### config.mk
export PLATFORM = ihp-sg13g2
export DESIGN_NAME = binary_to_bcd_flat
export DESIGN_NICKNAME = d
export VERILOG_FILES = /design/src/rtl/calc_pkg.sv /design/src/rtl/binary_to_bcd_if.sv /design/src/rtl/binary_to_bcd_add3.sv /design/src/rtl/binary_to_bcd.sv /design/src/flat_wrapper.sv
export SDC_FILE = /design/constraint.sdc
export NUM_CORES = 1
export LEC_CHECK = 0
export BUFFER_PORTS_ARGS = -buffer_cell sg13g2_buf_1
export CAP_MARGIN = 10
export CORE_MARGIN = 22
export CORE_UTILIZATION = 50
export CTS_BUF_LIST = sg13g2_buf_16
export CTS_CLUSTER_DIAMETER = 30
export DETAILED_ROUTE_END_ITERATION = 10
export GPL_ROUTABILITY_DRIVEN = 0
export PLACE_DENSITY_LB_ADDON = 0.08
export SLEW_MARGIN = 20
export SYNTH_ARGS = -nofsm -noshare
export SYNTH_HDL_FRONTEND = slang
export SYNTH_HIERARCHICAL = 1
export SYNTH_SLANG_ARGS = --single-unit
export TNS_END_PERCENT = 100
### constraint.sdc
create_clock -name clk -period 1.8 [get_ports clk]
set_clock_uncertainty 0.05 [all_clocks]
set_input_delay 0.09 -clock clk [delete_from_list [all_inputs] [get_ports clk]]
set_output_delay 0.09 -clock clk [all_outputs]
set_load 0.005 [all_outputs]
### src/rtl/calc_pkg.sv
// Shared calculator output-path definitions: default digit count, converter
// states and the display nibble codes used downstream of the converter.
package calc_pkg;

  localparam int unsigned DIGITS_DEFAULT = 10;

  typedef enum logic {
    IDLE,
    CONVERT
  } state_e;

  // Non-decimal nibble codes for the placement stage and display decoder.
  localparam logic [3:0] BLANK = 4'hF;
  localparam logic [3:0] MINUS = 4'hE;

endpackage

### src/rtl/binary_to_bcd_if.sv
// Start/done handshake and result bus between the arithmetic unit side and
// the binary-to-BCD converter.
interface binary_to_bcd_if #(
  parameter int unsigned WIDTH  = 32,
  parameter int unsigned DIGITS = 10
) ();

  logic                  start;
  logic [WIDTH-1:0]      value;
  logic                  busy;
  logic                  done;
  logic                  signBit;
  logic [4*DIGITS-1:0]   BCD;

  modport master (
    output start,
    output value,
    input  busy,
    input  done,
    input  signBit,
    input  BCD
  );

  modport slave (
    input  start,
    input  value,
    output busy,
    output done,
    output signBit,
    output BCD
  );

endinterface

### src/rtl/binary_to_bcd_add3.sv
// Double-dabble digit correction: digits of 5 or more get +3 before the shift.
module bcd_add3 (
  input  logic [3:0] digit,
  output logic [3:0] corrected
);

  assign corrected = (digit >= 4'd5) ? digit + 4'd3 : digit;

endmodule

### src/rtl/binary_to_bcd.sv
// Sequential signed binary to sign + BCD magnitude converter, one bit per
// clock (shift-and-add-3) under a start/done handshake.
module binary_to_bcd
  import calc_pkg::*;
#(
  parameter int unsigned WIDTH  = 32,
  parameter int unsigned DIGITS = calc_pkg::DIGITS_DEFAULT
) (
  input  logic            clk,
  input  logic            reset,
  binary_to_bcd_if.slave  bus
);

  localparam int unsigned BCD_W = 4 * DIGITS;
  localparam int unsigned CNT_W = $clog2(WIDTH + 1);

  if ((2.0 ** (WIDTH - 1)) > ((10.0 ** DIGITS) - 1.0)) begin : g_digits_check
    $error("binary_to_bcd: DIGITS too small for WIDTH");
  end

  state_e           state_q, state_d;
  logic [CNT_W-1:0] cnt_q;
  logic [WIDTH-1:0] mag_q;
  logic [BCD_W-1:0] bcd_q;
  logic             sign_q;
  logic [BCD_W-1:0] out_bcd_q;
  logic             out_sign_q;
  logic             done_q;

  logic [BCD_W-1:0] bcd_corr;
  logic [BCD_W-1:0] bcd_shift;
  logic [WIDTH-1:0] mag_shift;
  logic [WIDTH-1:0] abs_value;
  logic             accept;
  logic             last_iter;
  logic             unused_carry;

  for (genvar g = 0; g < DIGITS; g++) begin : g_add3
    bcd_add3 u_add3 (
      .digit     (bcd_q[4*g +: 4]),
      .corrected (bcd_corr[4*g +: 4])
    );
  end

  // The top corrected bit is always zero given the DIGITS/WIDTH constraint.
  assign unused_carry = bcd_corr[BCD_W-1];
  assign {bcd_shift, mag_shift} = {bcd_corr[BCD_W-2:0], mag_q, 1'b0};

  // Most-negative input wraps to 2^(WIDTH-1), which is the correct magnitude.
  assign abs_value = bus.value[WIDTH-1] ? (~bus.value + WIDTH'(1)) : bus.value;
  assign accept    = (state_q == IDLE) && bus.start;
  assign last_iter = (state_q == CONVERT) && (cnt_q == CNT_W'(WIDTH - 1));

  always_comb begin
    state_d = state_q;
    unique case (state_q)
      IDLE:    if (bus.start) state_d = CONVERT;
      CONVERT: if (last_iter) state_d = IDLE;
      default: state_d = IDLE;
    endcase
  end

  always_ff @(posedge clk) begin
    if (reset) begin
      state_q    <= IDLE;
      cnt_q      <= '0;
      mag_q      <= '0;
      bcd_q      <= '0;
      sign_q     <= 1'b0;
      out_bcd_q  <= '0;
      out_sign_q <= 1'b0;
      done_q     <= 1'b0;
    end else begin
      state_q <= state_d;
      done_q  <= last_iter;
      if (accept) begin
        sign_q <= bus.value[WIDTH-1];
        mag_q  <= abs_value;
        bcd_q  <= '0;
        cnt_q  <= '0;
      end else if (state_q == CONVERT) begin
        bcd_q <= bcd_shift;
        mag_q <= mag_shift;
        cnt_q <= cnt_q + CNT_W'(1);
        if (last_iter) begin
          out_bcd_q  <= bcd_shift;
          // No negative zero.
          out_sign_q <= sign_q && (|bcd_shift);
        end
      end
    end
  end

  assign bus.busy    = (state_q == CONVERT);
  assign bus.done    = done_q;
  assign bus.signBit = out_sign_q;
  assign bus.BCD     = out_bcd_q;

endmodule

### src/flat_wrapper.sv
// flat-port wrapper written by rule: the top's interface ports become plain ports
module binary_to_bcd_flat import calc_pkg::*;
#(
  parameter int unsigned WIDTH  = 32,
  parameter int unsigned DIGITS = calc_pkg::DIGITS_DEFAULT
)
  (clk, reset, bus_start, bus_value, bus_busy, bus_done, bus_signBit, bus_BCD);
  binary_to_bcd_if #(.WIDTH(WIDTH), .DIGITS(DIGITS)) bus_i ();
  input  logic clk;
  input  logic reset;
  input wire logic [$bits(bus_i.start)-1:0] bus_start;
  input wire logic [$bits(bus_i.value)-1:0] bus_value;
  output wire logic [$bits(bus_i.busy)-1:0] bus_busy;
  output wire logic [$bits(bus_i.done)-1:0] bus_done;
  output wire logic [$bits(bus_i.signBit)-1:0] bus_signBit;
  output wire logic [$bits(bus_i.BCD)-1:0] bus_BCD;
  assign bus_i.start = bus_start;
  assign bus_i.value = bus_value;
  assign bus_busy = bus_i.busy;
  assign bus_done = bus_i.done;
  assign bus_signBit = bus_i.signBit;
  assign bus_BCD = bus_i.BCD;
  binary_to_bcd #(.WIDTH(WIDTH), .DIGITS(DIGITS)) u_core (.clk(clk), .reset(reset), .bus(bus_i));
endmodule
# Word level (Yosys, flattened, before mapping)
# Cells that the tools add are included.
# W data, S select, Z words.
# classes
addsub	12
n_mul	0
div_mod_pow	0
n_lt_le_gt_ge	10
eq_ne	1
shifts	0
n_mux	16
n_bitwise	3
reduce_logical	7
# ops
cell	n
$mux W32	3
$ge A4 B3 Y1 const B	10
$reduce_or A40 Y1	1
$add A4 B2 Y4 const B	9
$mux W4	9
$add A32 B1 Y32 const B	1
$not A32 Y32	1
$add A6 B1 Y6 const B	1
$eq A6 B5 Y1 const B	1
$add A3 B2 Y3 const B	1
$logic_and A1 B1 Y1	3
$mux W3	1
$reduce_and A3 Y1	1
$mux W1	2
$not A1 Y1	2
$pmux W1 S2	1
$reduce_bool A2 Y1	1
$reduce_or A2 Y1	1
# totals
regBits	122
latchBits	0
mem_bits_rw	0
rom_bits	0
inputBits	35
output_inout_bits	43
word_cells	57
memories	0

# Longest topological paths before layout
# Gate-level depths: netlist (run 1).
# depth
word_depth	4
ltp_mapped	8
ltp_nobuf	7

# By module
# Netlist (run 1), hierarchy kept.
# by_module_without_submodules
module	instances	cells_each	area_per_inst_um2
binary_to_bcd	1	754	11690.0
bcd_add3	10	13	143.3

# Worst setup path after synthesis (run 1)
# Ideal clock, no wire load.
# synth_timing
kind	input-to-reg
startpoint	in bus_value[0]
endpoint	reg u_core.mag_q[31]
setup_ns	0.139
t_arrival_ns	1.143
path_slack_ns	0.468
cell_stages	7
path_buffers	2
cell_sequence	buf_8 > nor4_2 > nand4_1 > buf_4 > nor4_2 > nand3_1 > a221oi_1
# synth_between
elab_chain_cells	4
# synth_rtl
item	line_no	rtl
start, declared	flat_wrapper.sv:12	input wire logic [$bits(bus_i.value)-1:0] bus_value;
$not A32 Y32	binary_to_bcd.sv:50	assign abs_value = bus.value[WIDTH-1] ? (~bus.value + WIDTH'(1)) : bus.value;
$add A32 B1 Y32	binary_to_bcd.sv:50	
$mux W32	binary_to_bcd.sv:50	
$mux W32	binary_to_bcd.sv:76	if (accept) begin
end signal, assigned	binary_to_bcd.sv:78	mag_q <= abs_value;
end signal, assigned	binary_to_bcd.sv:83	mag_q <= mag_shift;
end, declared	binary_to_bcd.sv:23	logic [WIDTH-1:0] mag_q;
# No other way between the ends.
# A chain may end at the register's enable or synchronous reset.

# Worst setup path after layout (run 1)
# layout_timing
startpoint	reg u_core.bcd_q[30]
endpoint	reg u_core.out_sign_q (netlist: u_core/bus.signBit)
# layout_between
elab_chain_cells	4
word_cells_on_any_way	5
classes_between	add/sub (1); order compare (1); mux (1); reduce/logical (2)
# layout_rtl
item	line_no	rtl
start, declared	binary_to_bcd.sv:24	logic [BCD_W-1:0] bcd_q;
start signal, assigned	binary_to_bcd.sv:82	bcd_q <= bcd_shift;
$ge A4 B3 Y1	binary_to_bcd_add3.sv:7	assign corrected = (digit >= 4'd5) ? digit + 4'd3 : digit;
$mux W4	binary_to_bcd_add3.sv:7	
via u_core.bcd_corr[28]	binary_to_bcd.sv:30	logic [BCD_W-1:0] bcd_corr;
$reduce_or A40 Y1	binary_to_bcd.sv:88	out_sign_q <= sign_q && (|bcd_shift);
$logic_and A1 B1 Y1	binary_to_bcd.sv:88	
end signal, assigned	binary_to_bcd.sv:88	
end, declared	binary_to_bcd.sv:27	logic out_sign_q;
# The timed path passes the listed nets, and every way through them passes these cells.

==> results.json, run 1 <==
{
  "final.min_clock_period_ns": 1.58,
  "combinationalPowerShare_pct": 3.5,
  "ant_nets": 0,
  "h-tree-depth": 5,
  "drtPass1Iterations": 4,
  "hold_class": "in2reg",
  "cts_tree": "built",
  "clkSinkCount": 122,
  "wire_per_inst_um": 21.1,
  "dr.first_iter.drc_count": 346,
  "swShare_pct": 16.0,
  "power_leakage_uw": 0.648,
  "grtUsageTotal_pct": 7.89,
  "drv_fanout": 1,
  "die_h_um": 206,
  "rsz0062_at_grt": "false",
  "area_growth_pct": 30.0,
  "grt_max_degree": 17,
  "setup_viol": 0,
  "p_int_uw": 7810,
  "postCtsSetupBuffers": 0,
  "p_sw_uw": 1490,
  "critPathMaxFanout": 7,
  "grt_pass1_vias": 6638,
  "final_layout_size_suffix_gt1_share_pct": 6.80,
  "grt_pass1_wl_mm": 39.9,
  "syn_area_um2": 13100,
  "io_pins": 78,
  "core_area_um2": 25700,
  "syn_inst": 882,
  "start_util_pct": 51.0,
  "min_period_over_period_pct": 87.5,
  "final_hold_viol_count": 0,
  "antennaDiodeCount": 0,
  "slew_headroom_pct": 86.5,
  "finalWirelength_mm": 24.5,
  "row_count": 42,
  "fin_nets": 1193,
  "taps": 0,
  "overflow": 0,
  "clk_pin_slew_ns": 0.02,
  "pwr-share-seq_pct": 40.6,
  "start_kind": "register",
  "numPortBuffers": 77,
  "cts_made_buffers": 49,
  "critPathKind": "reg2reg",
  "clock-root-buffer": "buf_16",
  "post-dp-hpwl_mm": 18.6,
  "ctsResizeCount": 0,
  "dieArea_um2": 42400,
  "ir_drop_mv": 9.38,
  "synth_area_per_cell_um2": 14.9,
  "ys_warn_count": 14,
  "slew_violations": 0,
  "hold_slack_ns": 0.0247,
  "critical_path_required_ns": 1.91,
  "p_per_area_nw_per_um2": 546,
  "power_frac_clock_pct": 55.9,
  "fin_setup_tns_ns": 0,
  "crit_path_end_kind": "register",
  "cts_buffer_depth": 3,
  "route.detailed.drc": 0,
  "vias": 6445,
  "viasPerCell": 5.55,
  "max_clock_freq_mhz": 635,
  "worst_pin_slew_ns": 0.338,
  "drv_cap": 0,
  "die_width_um": 206,
  "outcome": "finished with violations",
  "antenna_found_initial": 0,
  "arrival_ns": 1.68,
  "failed_checks": "max-fanout violations",
  "clock_latency_ns": 0.28
}
path summary, 6_finish.rpt:
| check | start | end | slack, ns | cells past startpoint |
|---|---|---|---|---|
| hold / removal | bus_value[20] | u_core/mag_q[20] | 0.02 | 3 |
| setup reg to reg | u_core/bcd_q[30] | u_core/bus.signBit | 0.22 | 7 |
| setup / recovery | u_core/bcd_q[30] | u_core/bus.signBit | 0.22 | 7 |
| hold reg to reg | u_core/bus.BCD[12] | u_core/bus.BCD[12] | 0.24 | 2 |
critical path, stage by stage, from the launching register on:
cell	delay (ns)
dfrbpq_1	0.22
a21o_1	0.14
mux2_1	0.15
nor4_1	0.30
and4_1	0.26
nand4_1	0.16
nand3_1	0.09
a21oi_1	0.08
final cells by class:
| type | count | area (µm²) |
|---|---|---|
| clock inverters | 6 | 32.7 |
| clock buffers | 49 | 2220 |
| flip-flops and latches | 122 | 5980 |
| repair buffers | 166 | 1270 |
| inverters | 25 | 136 |
| multi-input cells | 672 | 6500 |
| fillers | 1307 | 8660 |
| tie cells | 122 | 885 |
per-layer routing:
layer | wire length (µm) | vias up | track usage, %
Metal5 | 16 | - | 0
Metal4 | 561 | 4 | 0
Metal3 | 10300 | 90 | 12.2
Metal2 | 13600 | 2796 | 20.3
Metal1 | - | 3555 | -
sequential cells by signal, indices dropped and copies added, names as in the netlist:
register            cells
u_core/bcd_q           40
u_core/bus.BCD         40
u_core/bus.busy         1
u_core/bus.done         1
u_core/bus.signBit      1
u_core/cnt_q            6
u_core/mag_q           32
u_core/sign_q           1
timing repair:
item                                    CTS  global route
endpoints found under the setup margin    0             0
endpoints found under the hold margin     5             0
hold buffers                              5             0
metrics by stage:
stage               power, µW  cell area (µm²)  util [%]  std cells  setup slack, ns
finish                   9290            17000      66.3       1162            0.224
floorplan                4000            14000         -       1003            0.468
global placement         4110            14700      57.2       1102            0.293
CTS                      9330            17000      66.3       1162            0.234
global route             9530            17000      66.3       1162            0.124
detailed placement       4110            14700      57.2       1102            0.276
power groups by stage:
stage	registers [µW]	clock network [µW]	logic (µW)
after global routing	3770	5380	373
after detailed placement	3790	0	317
after global placement	3790	0	315
after CTS	3770	5230	325
after floorplan	3790	0	214
final	3770	5190	329
placed cells by master (no fill, tap or decap), drive strengths merged, types with 14 or more instances in the layout:
master	instances
a22oi	14
a21o	25
nor4	21
dfrbpq	122
inv	31
tiehi	122
and2	49
o21ai	47
nand3	47
xnor2	16
or2	14
nand2	118
nor2b	28
buf	210
nor2	85
a21oi	104
mux2	29
Note: power is estimated with default switching activity, not from simulation.
==> run 2: changes to the inputs <==
ABC_AREA = 1   (was unset)
CTS_CLUSTER_DIAMETER = unset   (was 30)
==> run 2 against run 1 <==
Compared with the run above: clock power about the same; sequential power barely moved; via count fell by 11%; final cell count down 5.3%; the flow still finishes with violations (max-fanout violations); critical path type is now in2reg; die area shrank 6.7%; register-to-register slack gained 0.05 ns; non-clock buffer count shrank 14; sequential share of layout area up 2.5 points; power down 0.47%.
==> results.json, run 2 <==
{
  "setup_viol": 0,
  "grt_max_degree": 17,
  "h-tree-depth": 5,
  "grtUsageTotal_pct": 7.72,
  "rsz0062_at_grt": "false",
  "whs_endpoint": "u_core/mag_q[20]",
  "critPathKind": "in2reg",
  "cts_made_buffers": 49,
  "row_count": 40,
  "crit_path_end_kind": "register",
  "taps": 0,
  "fin_util_pct": 68.0,
  "start_kind": "primary input",
  "mostFrequentLayoutCells": "171 x nand2_1, 140 x buf_1, 122 x tiehi",
  "p_per_area_nw_per_um2": 582,
  "outcome": "finished with violations",
  "wire_per_inst_um": 20.1,
  "dp.cells": 1043,
  "numPortBuffers": 77,
  "failed_checks": "max-fanout violations",
  "r2r_cells": 16,
  "power_leakage_uw": 0.571,
  "ys_warn_count": 14,
  "reg2reg_from": "u_core/bus.busy",
  "start_util_pct": 51.3,
  "antenna_found_initial": 0,
  "ant_nets": 0,
  "fin_setup_tns_ns": 0,
  "hold_class": "in2reg",
  "postCtsSetupBuffers": 0,
  "vias": 5762,
  "placed_cell_area_um2": 13600,
  "hold_slack_ns": 0.0132,
  "die_h_um": 199,
  "viasPerCell": 5.24,
  "clock_latency_ns": 0.28,
  "post-dp-hpwl_mm": 16.9,
  "cts_tree": "built",
  "route.detailed.drc": 0,
  "cts_buffer_depth": 3,
  "worst_pin_slew_ns": 0.246,
  "dr.first_iter.drc_count": 237,
  "io_pins": 78,
  "antennaDiodeCount": 0,
  "arrival_ns": 1.66,
  "synth_area_per_cell_um2": 14.7,
  "syn_inst": 815,
  "syn_area_um2": 12000,
  "mostFrequentLayoutCell": "nand2_1",
  "area_growth_pct": 32.6,
  "hold_start": "bus_value[20]",
  "critPathMaxFanout": 5,
  "overflow": 0,
  "finalWirelength_mm": 22.1,
  "grt_pass1_vias": 5956,
  "fin_nets": 1131,
  "final_cells": 1100,
  "reg2reg_slack_ns": 0.27,
  "drv_fanout": 1,
  "slew_violations": 0,
  "min_period_over_period_pct": 86.4,
  "final_layout_size_suffix_gt1_share_pct": 11.4,
  "clk_pin_slew_ns": 0.02,
  "core_area_um2": 23400,
  "final.min_clock_period_ns": 1.56,
  "critical_path_required_ns": 1.91,
  "ir_drop_mv": 8.18,
  "clkSinkCount": 122,
  "clock-root-buffer": "buf_16",
  "design_area_um2": 15900,
  "final_hold_viol_count": 0,
  "worstHoldPathCells": 3,
  "drv_cap": 0,
  "grt_pass1_wl_mm": 35.8,
  "die_width_um": 199,
  "r2r-end": "u_core/bus.BCD[2]",
  "drtPass1Iterations": 4,
  "slew_headroom_pct": 90.2,
  "max_clock_freq_mhz": 643,
  "dieArea_um2": 39500
}
-- run 2: per-stage QoR --
step	power, µW	setup slack (ns)
floorplan	3970	0.186
finish	9250	0.245
detailed placement	4060	-0.0355
global placement	4060	0.0187
CTS	9290	0.0745
global route	9480	0.0502
-- run 2: worst max-delay path: stages --
cell and delay, ns:
buf_1 0.07, nor2_2 0.11, nand4_1 0.24, nor3_2 0.14, nand4_1 0.16, nor3_2 0.10
nand3_1 0.12, nor3_2 0.15, buf_1 0.12, inv_1 0.04, nand2_2 0.05, and3_1 0.12
o21ai_1 0.06, a21oi_1 0.07
-- run 2: where the power goes --
group          internal, µW  switching (µW)
Sequential             3740            20.8
Clock                  3940            1250
Combinational          89.2             197
-- run 2: worst max-delay path by stage --
| stage | cells after the start | start | to | slack (ns) |
|---|---|---|---|---|
| 4_1_cts | 16 | u_core/bus.busy | u_core/bus.BCD[27] | 0.07 |
| 6_report | 14 | bus_value[0] | u_core/mag_q[22] | 0.24 |
| 5_1_grt | 16 | u_core/bus.busy | u_core/bus.BCD[27] | 0.05 |
| 3_3_place_gp | 14 | bus_value[0] | u_core/mag_q[22] | 0.02 |
| 2_1_floorplan | 13 | bus_value[0] | u_core/mag_q[28] | 0.19 |
| 3_5_place_dp | 14 | bus_value[0] | u_core/mag_q[22] | -0.04 |
-- run 2: final cells by class --
class / instances / area [µm²]
tie: 122 / 885
timing repair buffer: 152 / 1170
sequential: 122 / 5980
clock buffer: 49 / 2220
clock inverter: 6 / 32.7
inverter: 105 / 644
fill: 1171 / 7470
multi-input combinational: 544 / 4960
-- run 2: repair_timing --
item,4_1_cts,5_1_grt
endpoints found under the setup margin,0,39
resized for setup,0,10
hold endpoints to repair,2,0
hold buffers,2,0
-- run 2: routing by layer --
layer | part of all wire, % | GRT usage, % | up-vias | routed length (µm)
Metal5 | 0 | 0 | - | 0
Metal3 | 45 | 12.7 | 39 | 10000
Metal1 | - | - | 3225 | -
Metal4 | 1.2 | 0.0227 | 0 | 261
Metal2 | 54 | 18.9 | 2498 | 11800
==> run 3: changes to the inputs <==
CORE_ASPECT_RATIO = 1.1   (was unset)
SETUP_SLACK_MARGIN = 0.3   (was unset)
==> run 3 against run 2 <==
Compared with the run above: the run still ends with max-fanout violations unresolved; non-clock buffer count up 7; global-route usage is 0.26 points lower; design area is 1.6% higher; sequential cell count stayed put; routed wire length fell by 1.1%; critical endpoint is now u_core/mag_q[20]; largest power group unchanged.
==> results.json, run 3 (same netlist as run 2, synthesis figures left out) <==
{
  "outcome": "finished with violations",
  "failed_checks": "max-fanout violations",
  "multiInputGateArea_um2": 5050,
  "worstHoldPathCells": 4,
  "vias": 5801,
  "cp_num_cells": 15,
  "fin_nets": 1138,
  "h-tree-depth": 5,
  "grtUsageTotal_pct": 7.46,
  "drv_fanout": 1,
  "arrival_ns": 1.67,
  "antenna_found_initial": 0,
  "p_int_uw": 7780,
  "cts_made_buffers": 49,
  "ant_nets": 0,
  "viasPerCell": 5.24,
  "slew_headroom_pct": 89.0,
  "setup_viol": 0,
  "antennaDiodeCount": 0,
  "mostFrequentLayoutCell": "nand2_1",
  "final_layout_size_suffix_gt1_share_pct": 14.5,
  "drtPass1Iterations": 6,
  "route.detailed.drc": 0,
  "power_leakage_uw": 0.564,
  "start_kind": "primary input",
  "overflow": 0,
  "swShare_pct": 15.7,
  "min_period_over_period_pct": 87.0,
  "post-dp-hpwl_mm": 16.2,
  "clock_latency_ns": 0.28,
  "p_per_area_nw_per_um2": 572,
  "slew_violations": 0,
  "hold_class": "in2reg",
  "grt_max_degree": 17,
  "io_pins": 78,
  "grt_pass1_wl_mm": 35.1,
  "clock-root-buffer": "buf_16",
  "metal4_usage_pct": 0,
  "numPortBuffers": 77,
  "die_width_um": 192,
  "fin_setup_tns_ns": 0,
  "r2r_cells": 12,
  "reg2reg_slack_ns": 0.35,
  "cpMaxStageDelayCell": "nor3_2",
  "critPathTopFamily": "simple AND/OR/NAND/NOR gates",
  "final.min_clock_period_ns": 1.57,
  "p_sw_uw": 1450,
  "final_hold_viol_count": 0,
  "combinationalPowerShare_pct": 3.2,
  "critPathMaxStageDelay_ns": 0.17,
  "wire_per_inst_um": 19.7,
  "power_frac_clock_pct": 56.0,
  "grt_util_metal2_pct": 19.2,
  "busiest_layer": "Metal2",
  "cts_buffer_depth": 3,
  "taps": 0,
  "critical_path_required_ns": 1.90,
  "mostFrequentLayoutCells": "165 x nand2_1, 136 x buf_1, 122 x tiehi",
  "critPathMaxFanout": 4,
  "dr.first_iter.drc_count": 259,
  "crit_buf_inv": 4,
  "row_count": 42,
  "dieArea_um2": 39500,
  "path_cells": "buf_1, inv_1, nand4_1, nor3_2, buf_1, nand3_1, nor3_2, nand3_1, nor3_2, buf_1, nor2_2, a21o_1, a21oi_1, o21ai_1, a21oi_1",
  "cts_tree": "built",
  "grt_pass1_vias": 5822,
  "start_util_pct": 51.2,
  "worst_pin_slew_ns": 0.276,
  "finalWirelength_mm": 21.9,
  "p_total_uw": 9240,
  "core_area_um2": 23400,
  "drv_cap": 0,
  "ir_drop_mv": 7.48,
  "fillers": 1135,
  "metal3_usage_pct": 11.5,
  "die_h_um": 206,
  "critPathKind": "in2reg",
  "crit_path_end_kind": "register",
  "area_growth_pct": 34.8,
  "rsz0062_at_grt": "true",
  "clkSinkCount": 122,
  "seqCellArea_um2": 5980,
  "clk_pin_slew_ns": 0.02,
  "max_clock_freq_mhz": 639,
  "pwr-share-seq_pct": 40.8
}
## run 3: timing repair
item | in CTS | in global routing
hold buffers | 2 | 0
setup buffers | 2 | 10
setup endpoints to repair | 42 | 87
resized for setup | 12 | 37
pin swaps | 1 | 17
endpoints found under the hold margin | 2 | 0
## run 3: layout make-up
type	instances	share of cell area [%]
Sequential cell	122	37.0
Multi-Input combinational cell	544	31.2
Timing Repair Buffer	159	8.23
Tie cell	122	5.48
Clock buffer	49	13.8
Inverter	105	4.09
Clock inverter	6	0.202
## run 3: stage by stage
step | utilization [%] | instances | area (µm²) | setup slack [ns] | hold WS, ns
2_1_floorplan | - | 936 | 12900 | 0.186 | 0.156
3_3_place_gp | 57.9 | 1038 | 13500 | 0.0779 | 0.237
3_5_place_dp | 57.9 | 1038 | 13500 | 0.00378 | 0.238
4_1_cts | 67.9 | 1097 | 15900 | 0.301 | 0.000980
5_1_grt | 69.1 | 1107 | 16200 | 0.140 | 0.0212
6_report | 69.1 | 1107 | 16200 | 0.235 | 0.0188
## run 3: worst min-delay path: cells and delay by family
family	cells	cell delay [ns]
AOI/OAI and AO/OA	1	0.05
and+or+nand+nor	1	0.04
buffers and inverters	1	0.05
xor gates and xnor gates	1	0.07
## run 3: path summary, 6_finish.rpt
path	start	endpoint
hold reg to reg	u_core/bus.BCD[19]	u_core/bus.BCD[19]
hold / removal	bus_value[1]	u_core/mag_q[1]
setup / recovery	bus_value[3]	u_core/mag_q[20]
setup reg to reg	u_core/bcd_q[8]	u_core/bus.signBit
## run 3: power groups by stage
stage	registers, µW	clock network [µW]	logic (µW)
finish	3760	5170	298
global route	3770	5360	338
CTS	3760	5220	280
detailed placement	3790	0	274
global placement	3790	0	272
floorplan	3780	0	197
## run 3: per-layer routing
layer   vias up  wire length, µm
Metal2     2492            12300
Metal5        -                0
Metal1     3242                -
Metal4        0              334
Metal3       67             9220
